`src/rtl/mulnu_pkg.sv`:
```
// Shared types and helpers for the sequential shift-add approximate multiplier.
// Supports products up to MAX_PROD_W bits wide, so operands up to 32 bits.
package mulnu_pkg;

  typedef enum logic [1:0] {IDLE, BUSY, DONE} state_t;

  localparam int MAX_PROD_W = 64;

  // Bits at or above column 'trunc' are set, up to the 2*width product size.
  function automatic logic [MAX_PROD_W-1:0] trunc_mask(input int width, input int trunc);
    logic [MAX_PROD_W-1:0] m;
    m = '0;
    for (int b = 0; b < MAX_PROD_W; b++) begin
      if (b >= trunc && b < 2 * width) m[b] = 1'b1;
    end
    return m;
  endfunction

endpackage

```
`src/rtl/mulnu_pp_gen.sv`:
```
// Combinational partial-product generator: (A << i), with the low TRUNC
// columns cleared when approximate mode is selected.
module mulnu_pp_gen
  import mulnu_pkg::*;
#(
  parameter int WIDTH = 8,
  parameter int TRUNC = 4,
  parameter int IDX_W = 3
) (
  input  logic [WIDTH-1:0]   a_lat,
  input  logic [IDX_W-1:0]   idx,
  input  logic               approx_en_lat,
  output logic [2*WIDTH-1:0] pp
);

  localparam logic [MAX_PROD_W-1:0] FULL_MASK   = trunc_mask(WIDTH, TRUNC);
  localparam logic [2*WIDTH-1:0]    APPROX_MASK = FULL_MASK[2*WIDTH-1:0];

  logic [2*WIDTH-1:0] shifted;

  always_comb begin
    shifted = {{WIDTH{1'b0}}, a_lat} << idx;
    pp      = approx_en_lat ? (shifted & APPROX_MASK) : shifted;
  end

endmodule

```
`src/rtl/mulnu_seq_approx.sv`:
```
// Sequential shift-add unsigned multiplier with exact/truncated modes,
// valid/ready handshakes on both sides and a saturating completion counter.
module mulnu_seq_approx
  import mulnu_pkg::*;
#(
  parameter int WIDTH = 8,
  parameter int TRUNC = 4,
  parameter int CNT_W = 16
) (
  input  logic               clk,
  input  logic               rst_n,
  input  logic               in_valid,
  output logic               in_ready,
  input  logic [WIDTH-1:0]   A,
  input  logic [WIDTH-1:0]   B,
  input  logic               approx_en,
  output logic               out_valid,
  input  logic               out_ready,
  output logic [2*WIDTH-1:0] O,
  output logic [CNT_W-1:0]   op_count
);

  localparam int IDX_W = (WIDTH > 1) ? $clog2(WIDTH) : 1;
  localparam logic [IDX_W-1:0] LAST_IDX = IDX_W'(WIDTH - 1);

  state_t             state;
  logic [WIDTH-1:0]   a_lat;
  logic [WIDTH-1:0]   b_lat;
  logic               approx_lat;
  logic [2*WIDTH-1:0] acc;
  logic [IDX_W-1:0]   idx;
  logic [2*WIDTH-1:0] pp;
  logic [2*WIDTH-1:0] acc_next;

  mulnu_pp_gen #(
    .WIDTH(WIDTH),
    .TRUNC(TRUNC),
    .IDX_W(IDX_W)
  ) u_pp_gen (
    .a_lat        (a_lat),
    .idx          (idx),
    .approx_en_lat(approx_lat),
    .pp           (pp)
  );

  assign in_ready = (state == IDLE);

  always_comb begin
    acc_next = acc;
    if (b_lat[idx]) acc_next = acc + pp;
  end

  // One multiplier bit per BUSY cycle; the final sum goes straight into O.
  always_ff @(posedge clk) begin
    if (!rst_n) begin
      state      <= IDLE;
      a_lat      <= '0;
      b_lat      <= '0;
      approx_lat <= 1'b0;
      acc        <= '0;
      idx        <= '0;
      O          <= '0;
      out_valid  <= 1'b0;
      op_count   <= '0;
    end else begin
      case (state)
        IDLE: begin
          if (in_valid) begin
            a_lat      <= A;
            b_lat      <= B;
            approx_lat <= approx_en;
            acc        <= '0;
            idx        <= '0;
            state      <= BUSY;
          end
        end
        BUSY: begin
          acc <= acc_next;
          idx <= idx + 1'b1;
          if (idx == LAST_IDX) begin
            O         <= acc_next;
            out_valid <= 1'b1;
            state     <= DONE;
          end
        end
        DONE: begin
          if (out_ready) begin
            out_valid <= 1'b0;
            state     <= IDLE;
            if (op_count != {CNT_W{1'b1}}) op_count <= op_count + 1'b1;
          end
        end
        default: begin
          state     <= IDLE;
          out_valid <= 1'b0;
        end
      endcase
    end
  end

endmodule

```
`config.mk`:
```
export PLATFORM = asap7
export DESIGN_NAME = mulnu_seq_approx
export DESIGN_NICKNAME = d
export VERILOG_FILES = /design/src/rtl/mulnu_pkg.sv /design/src/rtl/mulnu_pp_gen.sv /design/src/rtl/mulnu_seq_approx.sv
export SDC_FILE = /design/constraint.sdc
export NUM_CORES = 1
export LEC_CHECK = 0
export BUFFER_PORTS_ARGS = -buffer_cell BUFx4_ASAP7_75t_R
export CORE_ASPECT_RATIO = 2
export CORE_UTILIZATION = 40
export CORNER = WC
export CTS_BUF_LIST = BUFx16f_ASAP7_75t_R
export CTS_CLUSTER_SIZE = 24
export DETAILED_ROUTE_END_ITERATION = 6
export MAX_ROUTING_LAYER = M5
export PLACE_DENSITY_LB_ADDON = 0.1
export SLEW_MARGIN = 20
export SYNTH_ARGS = -nofsm -noshare
export SYNTH_HDL_FRONTEND = slang
export SYNTH_HIERARCHICAL = 1
export SYNTH_MINIMUM_KEEP_SIZE = 0
export SYNTH_SLANG_ARGS = --single-unit
```
`constraint.sdc`:
```
# times in ps, capacitances in fF
create_clock -name clk -period 1140 [get_ports clk]
set_input_delay 57 -clock clk [delete_from_list [all_inputs] [get_ports clk]]
set_output_delay 57 -clock clk [all_outputs]
set_load 2 [all_outputs]
```
; ---- Word-level counts from Yosys, hierarchy flattened
; Cells that the tools add are included.
[word_totals]
output_inout_bits = 34
wordCells = 45
reg_bits = 71
in_bits = 21
[classes]
reduce_logical = 8
muxes = 15
addsub = 3
shift = 1
n_bitwise = 1
order_cmp = 1
n_eq_ne = 7
[ops]
columns = cell, n
row1 = 2-to-1 mux 16 bit, 2
row2 = one-hot mux 16 bit (2 select lines), 1
row3 = adder 16 x 1 -> 16 bit (second input constant), 1
row4 = adder 16 bit, 1
row5 = inequality test 16 bit (second input constant), 1
row6 = left shift 8 x 3 -> 16 bit, 1
row7 = AND reduction 3 bit, 3
row8 = 2-to-1 mux 2 bit, 3
row9 = inequality test 2 bit (second input constant), 3
row10 = one-hot mux 2 bit (3 select lines), 1
row11 = one-hot mux 3 bit (2 select lines), 1
row12 = AND reduction 2 bit, 3
row13 = < comparator 3 x 4 -> 1 bit (second input constant), 1
row14 = 2-to-1 mux 4 bit, 1
row15 = adder 3 x 1 -> 3 bit (second input constant), 1
row16 = binary-select mux 1 bit (select 3 bit), 1
row17 = equality test 3 bit (second input constant), 1
row18 = 2-to-1 mux 1 bit, 3
row19 = 2-to-1 mux 3 bit, 1
row20 = one-hot mux 1 bit (3 select lines), 1
row21 = equality test 2 x 1 -> 1 bit (second input constant), 1
row22 = equality test 2 bit (second input constant), 1
row23 = zero test 2 bit, 1
row24 = nonzero test 2 bit, 1
row25 = NOT 1 bit, 1

; ---- Depth between registers and ports, before layout
; Gate-level depths: netlist (run 1).
[depth]
word_depth = 5
depth_mapped = 17
depth_no_buf = 14

; ---- Modules after synthesis
; Netlist (run 1), hierarchy kept.
[by_module_without_submodules]
columns = mod, area_each_um2, n_inst, cells_per_inst, seq_area_each_um2
row1 = mulnu_seq_approx, 65.537, 1, 550, 20.704
row2 = mulnu_pp_gen, 6.707, 1, 68, 0.000

; ---- Least setup slack after synthesis (run 1)
; No wires, ideal clock.
[synth_timing]
kind = register -> register
startpoint = reg idx[0]
endpoint = reg acc[14]
path_slack_ps = 366.1
setup_time_ps = 27.6
arrival_time_ps = 746.3
path_stages_with_launch = 18
required_time_ps = 1112.4
path_buffers = 4
period_less_slack_ps = 773.9
path_cell_list = DFFHQNx1 -> BUFx3 -> INVx1 -> BUFx5 -> BUFx2 -> OR5x2 -> INVx1 -> AND2x2 -> FAx1 -> INVx1 -> MAJx2 -> AO221x1 -> OA211x2 -> AOI21x1 -> AO221x1 -> XOR2x2 -> AO32x1 -> BUFx2
[synth_via]
elab_chain_cells = 5
word_cells_on_any_way = 7
cone_classes = add/sub (1) / shift (1) / mux (5)
[synth_lines]
columns = item, line_no
row1 = start: declaration, mulnu_seq_approx.sv:31  ; logic [IDX_W-1:0] idx;
row2 = start signal: assignment, mulnu_seq_approx.sv:79  ; idx <= idx + 1'b1;
row3 = left shift 8 x 3 -> 16 bit, mulnu_pp_gen.sv:22  ; shifted = {{WIDTH{1'b0}}, a_lat} << idx;
row4 = 2-to-1 mux 4 bit, mulnu_pp_gen.sv:23  ; pp = approx_en_lat ? (shifted & APPROX_MASK) : shifted;
row5 = via pp[0], mulnu_seq_approx.sv:32  ; logic [2*WIDTH-1:0] pp;
row6 = adder 16 bit, mulnu_seq_approx.sv:50  ; if (b_lat[idx]) acc_next = acc + pp;
row7 = 2-to-1 mux 16 bit, mulnu_seq_approx.sv:50
row8 = one-hot mux 16 bit (2 select lines), mulnu_seq_approx.sv:66  ; case (state)
row9 = end signal: assignment, mulnu_seq_approx.sv:78  ; acc <= acc_next;
row10 = end: declaration, mulnu_seq_approx.sv:30  ; logic [2*WIDTH-1:0] acc;
; The timed path passes the listed nets, and every way through them passes these cells. The select of a mux whose other input is x is not followed.
; A chain may end at the register's enable or synchronous reset.

; ---- Worst setup path after layout (run 1)
[layout_timing]
startpoint = reg idx[0]
endpoint = reg O[11]
[layout_via]
word_cells_on_any_way = 8
cone_classes = add/sub (1) / eq/ne (1) / shift (1) / mux (4) / reduce/logical (1)
[layout_rtl]
columns = item, line_no
row1 = left shift 8 x 3 -> 16 bit, mulnu_pp_gen.sv:22
row2 = via pp[5], mulnu_seq_approx.sv:32
row3 = adder 16 bit, mulnu_seq_approx.sv:50
row4 = 2-to-1 mux 16 bit, mulnu_seq_approx.sv:50
row5 = end signal: assignment, mulnu_seq_approx.sv:81  ; O <= acc_next;
row6 = end: declaration, mulnu_seq_approx.sv:19  ; output logic [2*WIDTH-1:0] O,
; The timed path passes the listed nets, and every way through them passes these cells. The select of a mux whose other input is x is not followed.

==> impl_results.md, run 1 <==
- Status: completed
- Global-route wire length before repair: 2380 um
- Critical path class: flop to flop
- H-tree levels: 3
- Area Growth Syn to Fin: 11.0%
- Critical Path Fanout Max: 20
- Avg Cell Area, Syn: 0.117 sq um
- Most used DFF post-synth: DFFHQNx1
- DR vias/cell: 6.77
- Endpoints failing hold: 0
- Final ANT Viol Nets: 0
- Worst path top cell family by delay: compound AO/OA/AOI/OAI gates
- Share of the yosys chip area belonging to registers: 0.287
- Post-Layout Inst Area: 80.2 sq um
- Cell taking the most area after synthesis: DFFHQNx1
- Setup_tns: 0 ps
- Core ar.: 179 sq um
- Crit path required time: 1183 ps
- RePlAce Congestion: 0.636
- CTS Root Cell: BUFx16f
- Clock transition at path regs: 15 ps
- Final min period: 869 ps
- Worst Path Buf+Inv: 2
- CP max stage cell: DFFHQNx1
- Residual DRC: 0
- Leakage: 1160 nW
- # IOs: 55
- Worst hold slack: 38.7 ps
- RSZ-0062 raised after global routing: false
- Routed Wire Length: 1520 um
- Max transition margin: 0.341
- Routed WL per cell: 1.99 um
- Worst VDD drop: 0.000997 V
- Worst skew pair latency: 66 ps
- Num rows: 70
- Largest net degree at the start of global routing: 81
- DRT Pass-1 Iters: 4
- CTS tree: done
- Critical path capture point type: flop
- Vias in the first global route: 4780
- Syn Inst Count: 618
- Placed Area: 76.8 sq um
- Clk sinks: 71
- Netlist cell types: 46
- Warnings from Yosys: 33
- Final core utilization: 0.449
- Achievable frequency: 1150 MHz
- Max-slew violation count: 0
- Final Instance Count excl. Fillers: 764
- Clock tree buffer depth: 2
- Final setup skew: 4.84 ps
- CP most frequent cell: AO21x1
- Max-cap viol count: 0
- IO buf count: 54
- Gr usage total: 0.100
- Number of diodes: 0
- DP Wirelength: 1100 um
- CP Cell Sequence: INVx1 > INVx1 > AO21x1 > AND2x2 > OA222x2 > XNOR2x2 > AND2x2 > AO32x1 > AO21x1 > AO21x1 > XNOR2x2 > AND5x1 > AO221x1
- Num CTS Buffers: 9
- Hold buffers post-CTS: 0
- Share of layout cells above drive strength 1: 0.405
- Die W: 11.5 um
- PnR worst setup slack: 271 ps
- Net count, final: 643
- Type of the most critical hold path: primary input to flop
- CP max stage delay: 135 ps
- Area contributors post-synth: DFFHQNx1, AND2x2, OA211x2, XNOR2x2, BUFx2
- Yosys top cell area share: 0.287
- Die ar.: 242 sq um
- Placed cell count: 748
- Initial core utilization: 0.404
- Postcts setup bufs: 0
- Startpoint types: flop
- Measured slew at the worst slew-check pin: 211 ps
- Total chip power: 0.153 mW
- Total number of vias: 5173
- Die height: 21.0 um
- Finish-stage setup viols: 0
- FILL cells: 951
- Synth async-reset ratio: 0
- Global route total overflow: 0
- Worst path arrival time: 912 ps
- CTS resizes: 0
- PwrDens: 1900 mW/mm^2
- Post-place setup slack: 277 ps
- Period utilisation layout: 0.763
- Yosys reg bits: 71
- DRT iter0 DRCs: 121
- Synthesized cell area: 72.2 sq um
- Net Count, Synth: 640
## layer usage
layer / vias to the layer above / routed length [um] / global-route usage
M7: - / 0 / -
M6: 0 / 0 / -
M5: 0 / 45 / 0.0240
M4: 47 / 55 / 0.0154
M3: 193 / 802 / 0.168
M2: 2851 / 620 / 0.165
M1: 2082 / - / -
## cell usage after synthesis, types with 3 or more instances
| library cell | n |
|---|---|
| OR4x1 | 3 |
| OAI22x1 | 3 |
| XNOR2x1 | 4 |
| BUFx2 | 58 |
| AND2x2 | 65 |
| AND5x1 | 8 |
| AO21x1 | 39 |
| AO22x1 | 8 |
| AND3x1 | 27 |
| MAJx2 | 7 |
| AOI21x1 | 9 |
| AO32x1 | 14 |
| XOR2x2 | 3 |
| DFFHQNx1 | 71 |
| OR3x1 | 18 |
| XNOR2x2 | 28 |
| INVx2 | 3 |
| AO221x1 | 13 |
| BUFx6f | 4 |
| NAND2x1 | 40 |
| OA222x2 | 3 |
| OAI21x1 | 8 |
| OA211x2 | 41 |
| NOR2x1 | 8 |
| AND4x1 | 3 |
| INVx1 | 83 |
| OR2x2 | 16 |
| OA21x2 | 8 |
## tightest hold or removal path: stages
cell,delay (ps)
BUFx4,28
OR3x1,25
AOI21x1,13
## cell usage in the layout (no fill, tap or decap), types with 9 or more instances in the layout
master,count
XNOR2x2,28
AO221x1,13
AOI21x1,9
BUFx4,54
NAND2x1,40
OR3x1,18
INVx1,85
DFFHQNx1,71
AND3x1,27
OR2x2,16
AO32x1,14
BUFx16f,9
OA211x2,41
AO21x1,39
AND2x2,65
## where the power goes
part / internal, mW / total (mW) / leakage [nW] / switching, mW
clock: 0.0429 / 0.0677 / 66.5 / 0.0247
combinational: 0.0104 / 0.0233 / 907 / 0.0119
sequential: 0.0605 / 0.0617 / 184 / 0.000946
total: 0.114 / 0.153 / 1160 / 0.0376
## worst paths after layout
| kind | from | endpoint | slack (ps) | cells past startpoint |
|---|---|---|---|---|
| worst max-delay path | idx[0] | O[11] | 271 | 13 |
| worst min-delay path | out_ready | state[1] | 39 | 3 |
| worst max register to register | idx[0] | O[11] | 271 | 13 |
| worst min register to register | op_count[15] | op_count[15] | 85 | 1 |
## area by class of cell
| type | instances | area (sq um) | share of cell area |
|---|---|---|---|
| multi-input cells | 396 | 42.7 | 0.532 |
| flip-flops and latches | 71 | 20.7 | 0.258 |
| repair buffers | 56 | 5.74 | 0.0716 |
| well taps | 140 | 4.08 | 0.0509 |
| inverters | 86 | 3.81 | 0.0474 |
| clock buffers | 9 | 2.89 | 0.0360 |
| clock inverters | 5 | 0.262 | 0.00327 |
| tie cells | 1 | 0.0437 | 0.000545 |
## logic make-up (layout without fill, tap and decap cells)
logic type / count (synthesis) / in the layout / share of synthesized area
other: 1 / 1 / 0.000605
adder cells (fa/ha/maj): 8 / 8 / 0.0155
XOR/XNOR: 35 / 35 / 0.0785
flip-flops: 71 / 71 / 0.287
AO/OA/AOI/OAI: 153 / 153 / 0.244
AND/OR/NAND/NOR: 200 / 200 / 0.253
buffers and inverters: 150 / 156 / 0.122
## flip-flops by register name (all words and copies together) (netlist names)
register / flops
b_lat: 8
out_valid: 1
idx: 3
approx_lat: 1
state: 2
a_lat: 8
op_count: 16
O: 16
acc: 16
Note: power is estimated with default switching activity, not from simulation.
==> run 2, diff against run 1 <==
==> constraint.sdc (replaced) <==
# times in ps, capacitances in fF
create_clock -name clk -period 820 [get_ports clk]
set_input_delay 41 -clock clk [delete_from_list [all_inputs] [get_ports clk]]
set_output_delay 41 -clock clk [all_outputs]
set_load 2 [all_outputs]
==> run 2 against run 1 <==
Flip-flop and latch count unchanged. Fmax up 13%. Wire length down 1.6%. Register-to-register slack worse by 220 ps. Clock power up 67%. Die area unchanged. Sequential share of layout area down 0.32 points. Worst hold slack worse by 15 ps. Non-clock buffer count up 3. Critical path type unchanged. Largest power group unchanged.
==> impl_results.md, run 2 (same netlist as run 1, synthesis figures left out) <==
- Status: completed
- Routed Wire Length: 1500 um (-1.6%)
- Number of diodes: 0 (unchanged)
- Core ar.: 179 sq um (unchanged)
- Clock tree buffer depth: 2 (unchanged)
- Num rows: 70 (unchanged)
- DRT Pass-1 Iters: 3 (-1)
- Startpoint types: flop
- Setup slack, reg-to-reg: 52 ps (-219 ps)
- R2R depth: 13 (unchanged)
- # IOs: 55 (unchanged)
- DRT iter0 DRCs: 151 (+25%)
- Clk sinks: 71 (unchanged)
- DR vias/cell: 6.70 (-1.0%)
- Max transition margin: 0.345 (+0.00356)
- RePlAce Congestion: 0.643 (+1.0%)
- CTS Root Cell: BUFx16f
- Worst skew pair latency: 68 ps (+2 ps)
- Setup_tns: 0 ps (unchanged)
- Worst R2R End: acc[11]
- Largest net degree at the start of global routing: 81 (unchanged)
- FILL cells: 920 (-3.3%)
- Die ar.: 242 sq um (unchanged)
- Total number of vias: 5155 (-0.35%)
- Achievable frequency: 1300 MHz (+13%)
- RSZ-0062 raised after global routing: false
- Worst Hold End: state[1]
- Global route total overflow: 0 (unchanged)
- Commonest non-fill, non-tap cell in the layout: INVx1
- Period utilisation layout: 0.937 (+0.174)
- Share of layout cells above drive strength 1: 0.413 (+0.00791)
- Die W: 11.5 um (unchanged)
- Final setup skew: 6.12 ps (+1.28 ps)
- Biggest regs: O: 16 flops, acc: 16 flops, op_count: 16 flops
- Max-cap viol count: 0 (unchanged)
- Leakage: 1180 nW (+1.9%)
- Min-delay src: out_ready
- Commonest non-fill, non-tap cells in the layout: INVx1, DFFHQNx1, AND2x2
- Critical path capture point type: flop
- Die height: 21.0 um (unchanged)
- M2 Resource Use GR: 0.161 (-0.00468)
- Initial core utilization: 0.404 (unchanged)
- Type of the most critical hold path: primary input to flop
- Postcts setup bufs: 0 (unchanged)
- IO buf count: 54 (unchanged)
- GRT busiest layer: M3
- CP max stage cell: DFFHQNx1
- Critical Path Fanout Max: 16 (-20%)
- Measured slew at the worst slew-check pin: 210 ps (-1.14 ps)
- Final ANT Viol Nets: 0 (unchanged)
- Net count, final: 646 (+0.47%)
- Worst R2R Start: idx[1]
- Crit path required time: 863 ps (-320 ps)
- M3 Track Usage GR: 0.163 (-0.00461)
- Endpoints failing hold: 0 (unchanged)
- Residual DRC: 0 (unchanged)
- Routed WL per cell: 1.95 um (-2.3%)
- Hold depth: 3 (unchanged)
- Gr usage total: 0.0989 (-0.00149)
- Worst VDD drop: 0.00115 V (+16%)
- Num CTS Buffers: 9 (unchanged)
- Vias in the first global route: 4775 (-0.10%)
- Clock transition at path regs: 16 ps (about the same)
- Global-route wire length before repair: 2330 um (-2.3%)
- Grt M4 use: 0.0164 (+0.000983)
- Total chip power: 0.231 mW (+51%)
- PwrDens: 2840 mW/mm^2 (+49%)
- CTS resizes: 0 (unchanged)
- Finish-stage setup viols: 0 (unchanged)
- DP Wirelength: 1110 um (+1.3%)
- Worst path arrival time: 812 ps (-101 ps)
- Max-slew violation count: 0 (unchanged)
- CP max stage delay: 103 ps (-32 ps)
- Area Growth Syn to Fin: 12.4%
- H-tree levels: 3 (unchanged)
- CP Cell Sequence: INVx2 > INVx2 > AND3x1 > OR2x2 > OA222x2 > XNOR2x2 > AND2x2 > AO32x1 > AO21x1 > AO21x1 > XNOR2x2 > AND5x1 > AO221x1
- CTS tree: done
- Hold buffers post-CTS: 0 (unchanged)
- Final min period: 768 ps (-101 ps)
- Critical path class: flop to flop
## run 2: cell count changes in the layout (fill, tap and decap cells not counted)
cell,previous run,this run
INVx3,0,1
BUFx16f,9,11
BUFx2,0,3
INVx6,0,2
INVx2,6,5
BUFx3,0,1
INVx1,85,83
BUFx4f,2,1
## run 2: worst max-delay path by stage
stage	start	endpoint	slack, ps	cells after the start
after floorplan	idx[0]	acc[14]	46	17
after global placement	idx[1]	O[11]	68	13
after detailed placement	idx[1]	O[11]	61	13
after CTS	idx[1]	acc[11]	59	13
after global routing	idx[1]	O[11]	27	13
final	idx[1]	acc[11]	52	13
## run 2: worst max-delay path, delay by kind of cell, from the launching register on
family / cells / cell delay, ps
XOR/XNOR: 2 / 112
AO/OA/AOI/OAI: 5 / 237
AND/OR/NAND/NOR: 4 / 179
buffers and inverters: 2 / 108
flip-flops: 1 / 103
## run 2: power by group
part / total (mW) / internal (mW) / leakage [nW] / switching [mW]
sequential: 0.0853 / 0.0840 / 184 / 0.00106
combinational: 0.0323 / 0.0146 / 912 / 0.0168
clock: 0.113 / 0.0740 / 84.5 / 0.0391
total: 0.231 / 0.173 / 1180 / 0.0569
## run 2: area by class of cell
cell class,count,area [sq um],share of cell area
Multi-Input combinational cell,396,42.7,0.526
Sequential cell,71,20.7,0.255
Timing Repair Buffer,59,5.93,0.0731
Tap cell,140,4.08,0.0503
Inverter,86,3.81,0.0469
Clock buffer,11,3.53,0.0435
Clock inverter,5,0.423,0.00521
Tie cell,1,0.0437,0.000539
## run 2: layer usage
layer  share of wire  wire, um
M7                 0         0
M6                 0         0
M5             0.034        51
M4             0.041        62
M3              0.52       783
M2              0.40       601
## run 2: metrics by stage
stage / area [sq um] / util / worst slack (ps) / instances / hold slack, ps
global placement: 77.0 / 0.431 / 68.4 / 751 / 84.5
detailed placement: 77.0 / 0.431 / 61.4 / 751 / 85.2
CTS: 81.0 / 0.453 / 59.2 / 767 / 21.5
floorplan: 72.2 / - / 46.1 / 618 / 58.9
finish: 81.2 / 0.455 / 51.5 / 769 / 23.5
global route: 81.2 / 0.455 / 27.1 / 769 / 21.7
==> run 3, diff against run 2 <==
--- a/config.mk
+++ b/config.mk
@@ -14,6 +14,7 @@
 export DETAILED_ROUTE_END_ITERATION = 6
 export MAX_ROUTING_LAYER = M5
 export PLACE_DENSITY_LB_ADDON = 0.1
+export REMOVE_ABC_BUFFERS = 1
 export SLEW_MARGIN = 20
 export SYNTH_ARGS = -nofsm -noshare
 export SYNTH_HDL_FRONTEND = slang
==> run 3 against run 2 <==
First-iteration DRC count is 23% lower. Critical path depth stayed put. Wire length is 0.67% lower. Sequential share of layout area is 0.11 points higher. Flip-flop and latch count stayed put. Via count is 2.7% lower. Total power is 4.7% lower. Clock power is 9.7% lower. Combinational power hardly changed. Clock skew is 0.46 ps higher. Cell count stayed put.
==> impl_results.md, run 3 (same netlist as run 1, synthesis figures left out) <==
- Status: completed
- Clk sinks: 71 (unchanged)
- Routed WL per cell: 1.93 um (-0.67%)
- Finish-stage setup viols: 0 (unchanged)
- DP Wirelength: 1110 um (about the same)
- Endpoints failing hold: 0 (unchanged)
- Commonest non-fill, non-tap cell in the layout: INVx1
- Worst path top cell family by delay: compound AO/OA/AOI/OAI gates
- PwrDens: 2720 mW/mm^2 (-4.2%)
- Achievable frequency: 1320 MHz (+1.5%)
- Residual DRC: 0 (unchanged)
- IO buf count: 54 (unchanged)
- Final ANT Viol Nets: 0 (unchanged)
- Internal power: 0.165 mW (-4.2%)
- CP Cell Sequence: INVx2 > INVx2 > AND3x1 > OR2x2 > OA222x2 > XNOR2x2 > AND2x2 > AO32x1 > AO21x1 > AO21x1 > XNOR2x2 > AND5x1 > AO221x1
- Die W: 11.5 um (unchanged)
- Num CTS Buffers: 9 (unchanged)
- Register area: 20.7 sq um (unchanged)
- Number of diodes: 0 (unchanged)
- Commonest non-fill, non-tap cells in the layout: INVx1, DFFHQNx1, AND2x2
- Setup_tns: 0 ps (unchanged)
- Vias in the first global route: 4853 (+1.6%)
- Biggest regs: O: 16 flops, acc: 16 flops, op_count: 16 flops
- Clock tree buffer depth: 2 (unchanged)
- Crit path required time: 863 ps (about the same)
- DRT Pass-1 Iters: 4 (+1)
- Initial core utilization: 0.404 (unchanged)
- CP max stage delay: 102 ps (about the same)
- RePlAce Congestion: 0.598 (-7.0%)
- Num rows: 70 (unchanged)
- Clock transition at path regs: 15 ps (about the same)
- Measured slew at the worst slew-check pin: 218 ps (+8.60 ps)
- Worst Path Buf+Inv: 2 (unchanged)
- DRT iter0 DRCs: 116 (-23%)
- Share of layout cells above drive strength 1: 0.410 (-0.00318)
- Critical Path Fanout Max: 16 (unchanged)
- Multi-input logic area: 42.7 sq um (unchanged)
- Startpoint types: flop
- Largest net degree at the start of global routing: 81 (unchanged)
- Critical path class: flop to flop
- Sw Share: 0.243 (-0.00358)
- Worst skew pair latency: 68 ps (about the same)
- CTS tree: done
- CP max stage cell: DFFHQNx1
- DR vias/cell: 6.52 (-2.7%)
- Hold buffers post-CTS: 0 (unchanged)
- Routed Wire Length: 1490 um (-0.67%)
- Postcts setup bufs: 0 (unchanged)
- Final min period: 757 ps (-11.1 ps)
- Worst VDD drop: 0.00118 V (+2.3%)
- CTS resizes: 0 (unchanged)
- Final setup skew: 6.59 ps (+0.464 ps)
- Max-slew violation count: 0 (unchanged)
- Die ar.: 242 sq um (unchanged)
- Core ar.: 179 sq um (unchanged)
- Max-cap viol count: 0 (unchanged)
- FILL cells: 991 (+7.7%)
- Critical path capture point type: flop
- Sequential power share: 0.388 (+0.018)
- Leakage: 1170 nW (-0.72%)
- Post-place setup slack: 65.2 ps (+3.84 ps)
- Global route total overflow: 0 (unchanged)
- H-tree levels: 3 (unchanged)
- Global-route wire length before repair: 2330 um (-0.17%)
- Type of the most critical hold path: primary input to flop
- Gr usage total: 0.0989 (about the same)
- PnR worst setup slack: 62.6 ps (+11.1 ps)
- RSZ-0062 raised after global routing: false
- # IOs: 55 (unchanged)
- Area Growth Syn to Fin: 11.9%
- Total number of vias: 5017 (-2.7%)
- Combinational share of power: 0.148 (+0.008)
- Die height: 21.0 um (unchanged)
- Max transition margin: 0.318 (-0.0269)
- CTS Root Cell: BUFx16f
- Net count, final: 646 (unchanged)
- Psw: 0.0535 mW (-6.0%)
- Worst path arrival time: 800 ps (-12 ps)
- Period utilisation layout: 0.924 (-0.0136)
- Clock power frac: 0.464 (-0.027)
==> run 3: metrics by stage <==
step / power [mW] / instance area (sq um) / utilization / hold slack, ps / cells
3_3_place_gp: 0.120 / 77.0 / 0.431 / 83.6 / 751
4_1_cts: 0.221 / 80.6 / 0.451 / 18.5 / 767
5_1_grt: 0.226 / 80.8 / 0.453 / 18.6 / 769
6_report: 0.220 / 80.8 / 0.453 / 21.3 / 769
2_1_floorplan: 0.112 / 67.2 / - / 41.5 / 554
3_5_place_dp: 0.120 / 77.0 / 0.431 / 83.4 / 751
==> run 3: worst min-delay path, stage by stage <==
cell	delay (ps)
BUFx4	28
OR3x1	25
AOI21x1	13
==> run 3: cell type report <==
type                    instances  share of cell area
clock buffers                  10              0.0397
clock inverters                 6             0.00415
inverters                      86              0.0471
multi-input cells             396               0.528
flip-flops and latches         71               0.256
well taps                     140              0.0505
tie cells                       1            0.000541
repair buffers                 59              0.0741
==> run 3: worst paths after layout <==
| check | from | end | slack, ps | depth (start not counted) |
|---|---|---|---|---|
| max | idx[1] | O[11] | 63 | 13 |
| min | out_ready | state[1] | 21 | 3 |
| max reg2reg | idx[1] | O[11] | 63 | 13 |
| min reg2reg | op_count[15] | op_count[15] | 83 | 1 |
==> run 3: routing by layer <==
metal | part of all wire | track usage | vias to the layer above | wire length (um)
M7 | 0 | - | - | 0
M6 | 0 | - | 0 | 0
M4 | 0.024 | 0.0144 | 42 | 36
M2 | 0.39 | 0.151 | 2754 | 575
M5 | 0.033 | 0.0272 | 0 | 49
M1 | - | - | 2092 | -
M3 | 0.56 | 0.172 | 129 | 826
==> run 3: power by group through the flow <==
stage / clock (mW) / combinational (mW) / sequential, mW
after floorplan: 0 / 0.0245 / 0.0874
final: 0.102 / 0.0325 / 0.0854
after global placement: 0 / 0.0322 / 0.0874
after global routing: 0.106 / 0.0342 / 0.0854
after detailed placement: 0 / 0.0322 / 0.0874
after CTS: 0.104 / 0.0323 / 0.0854
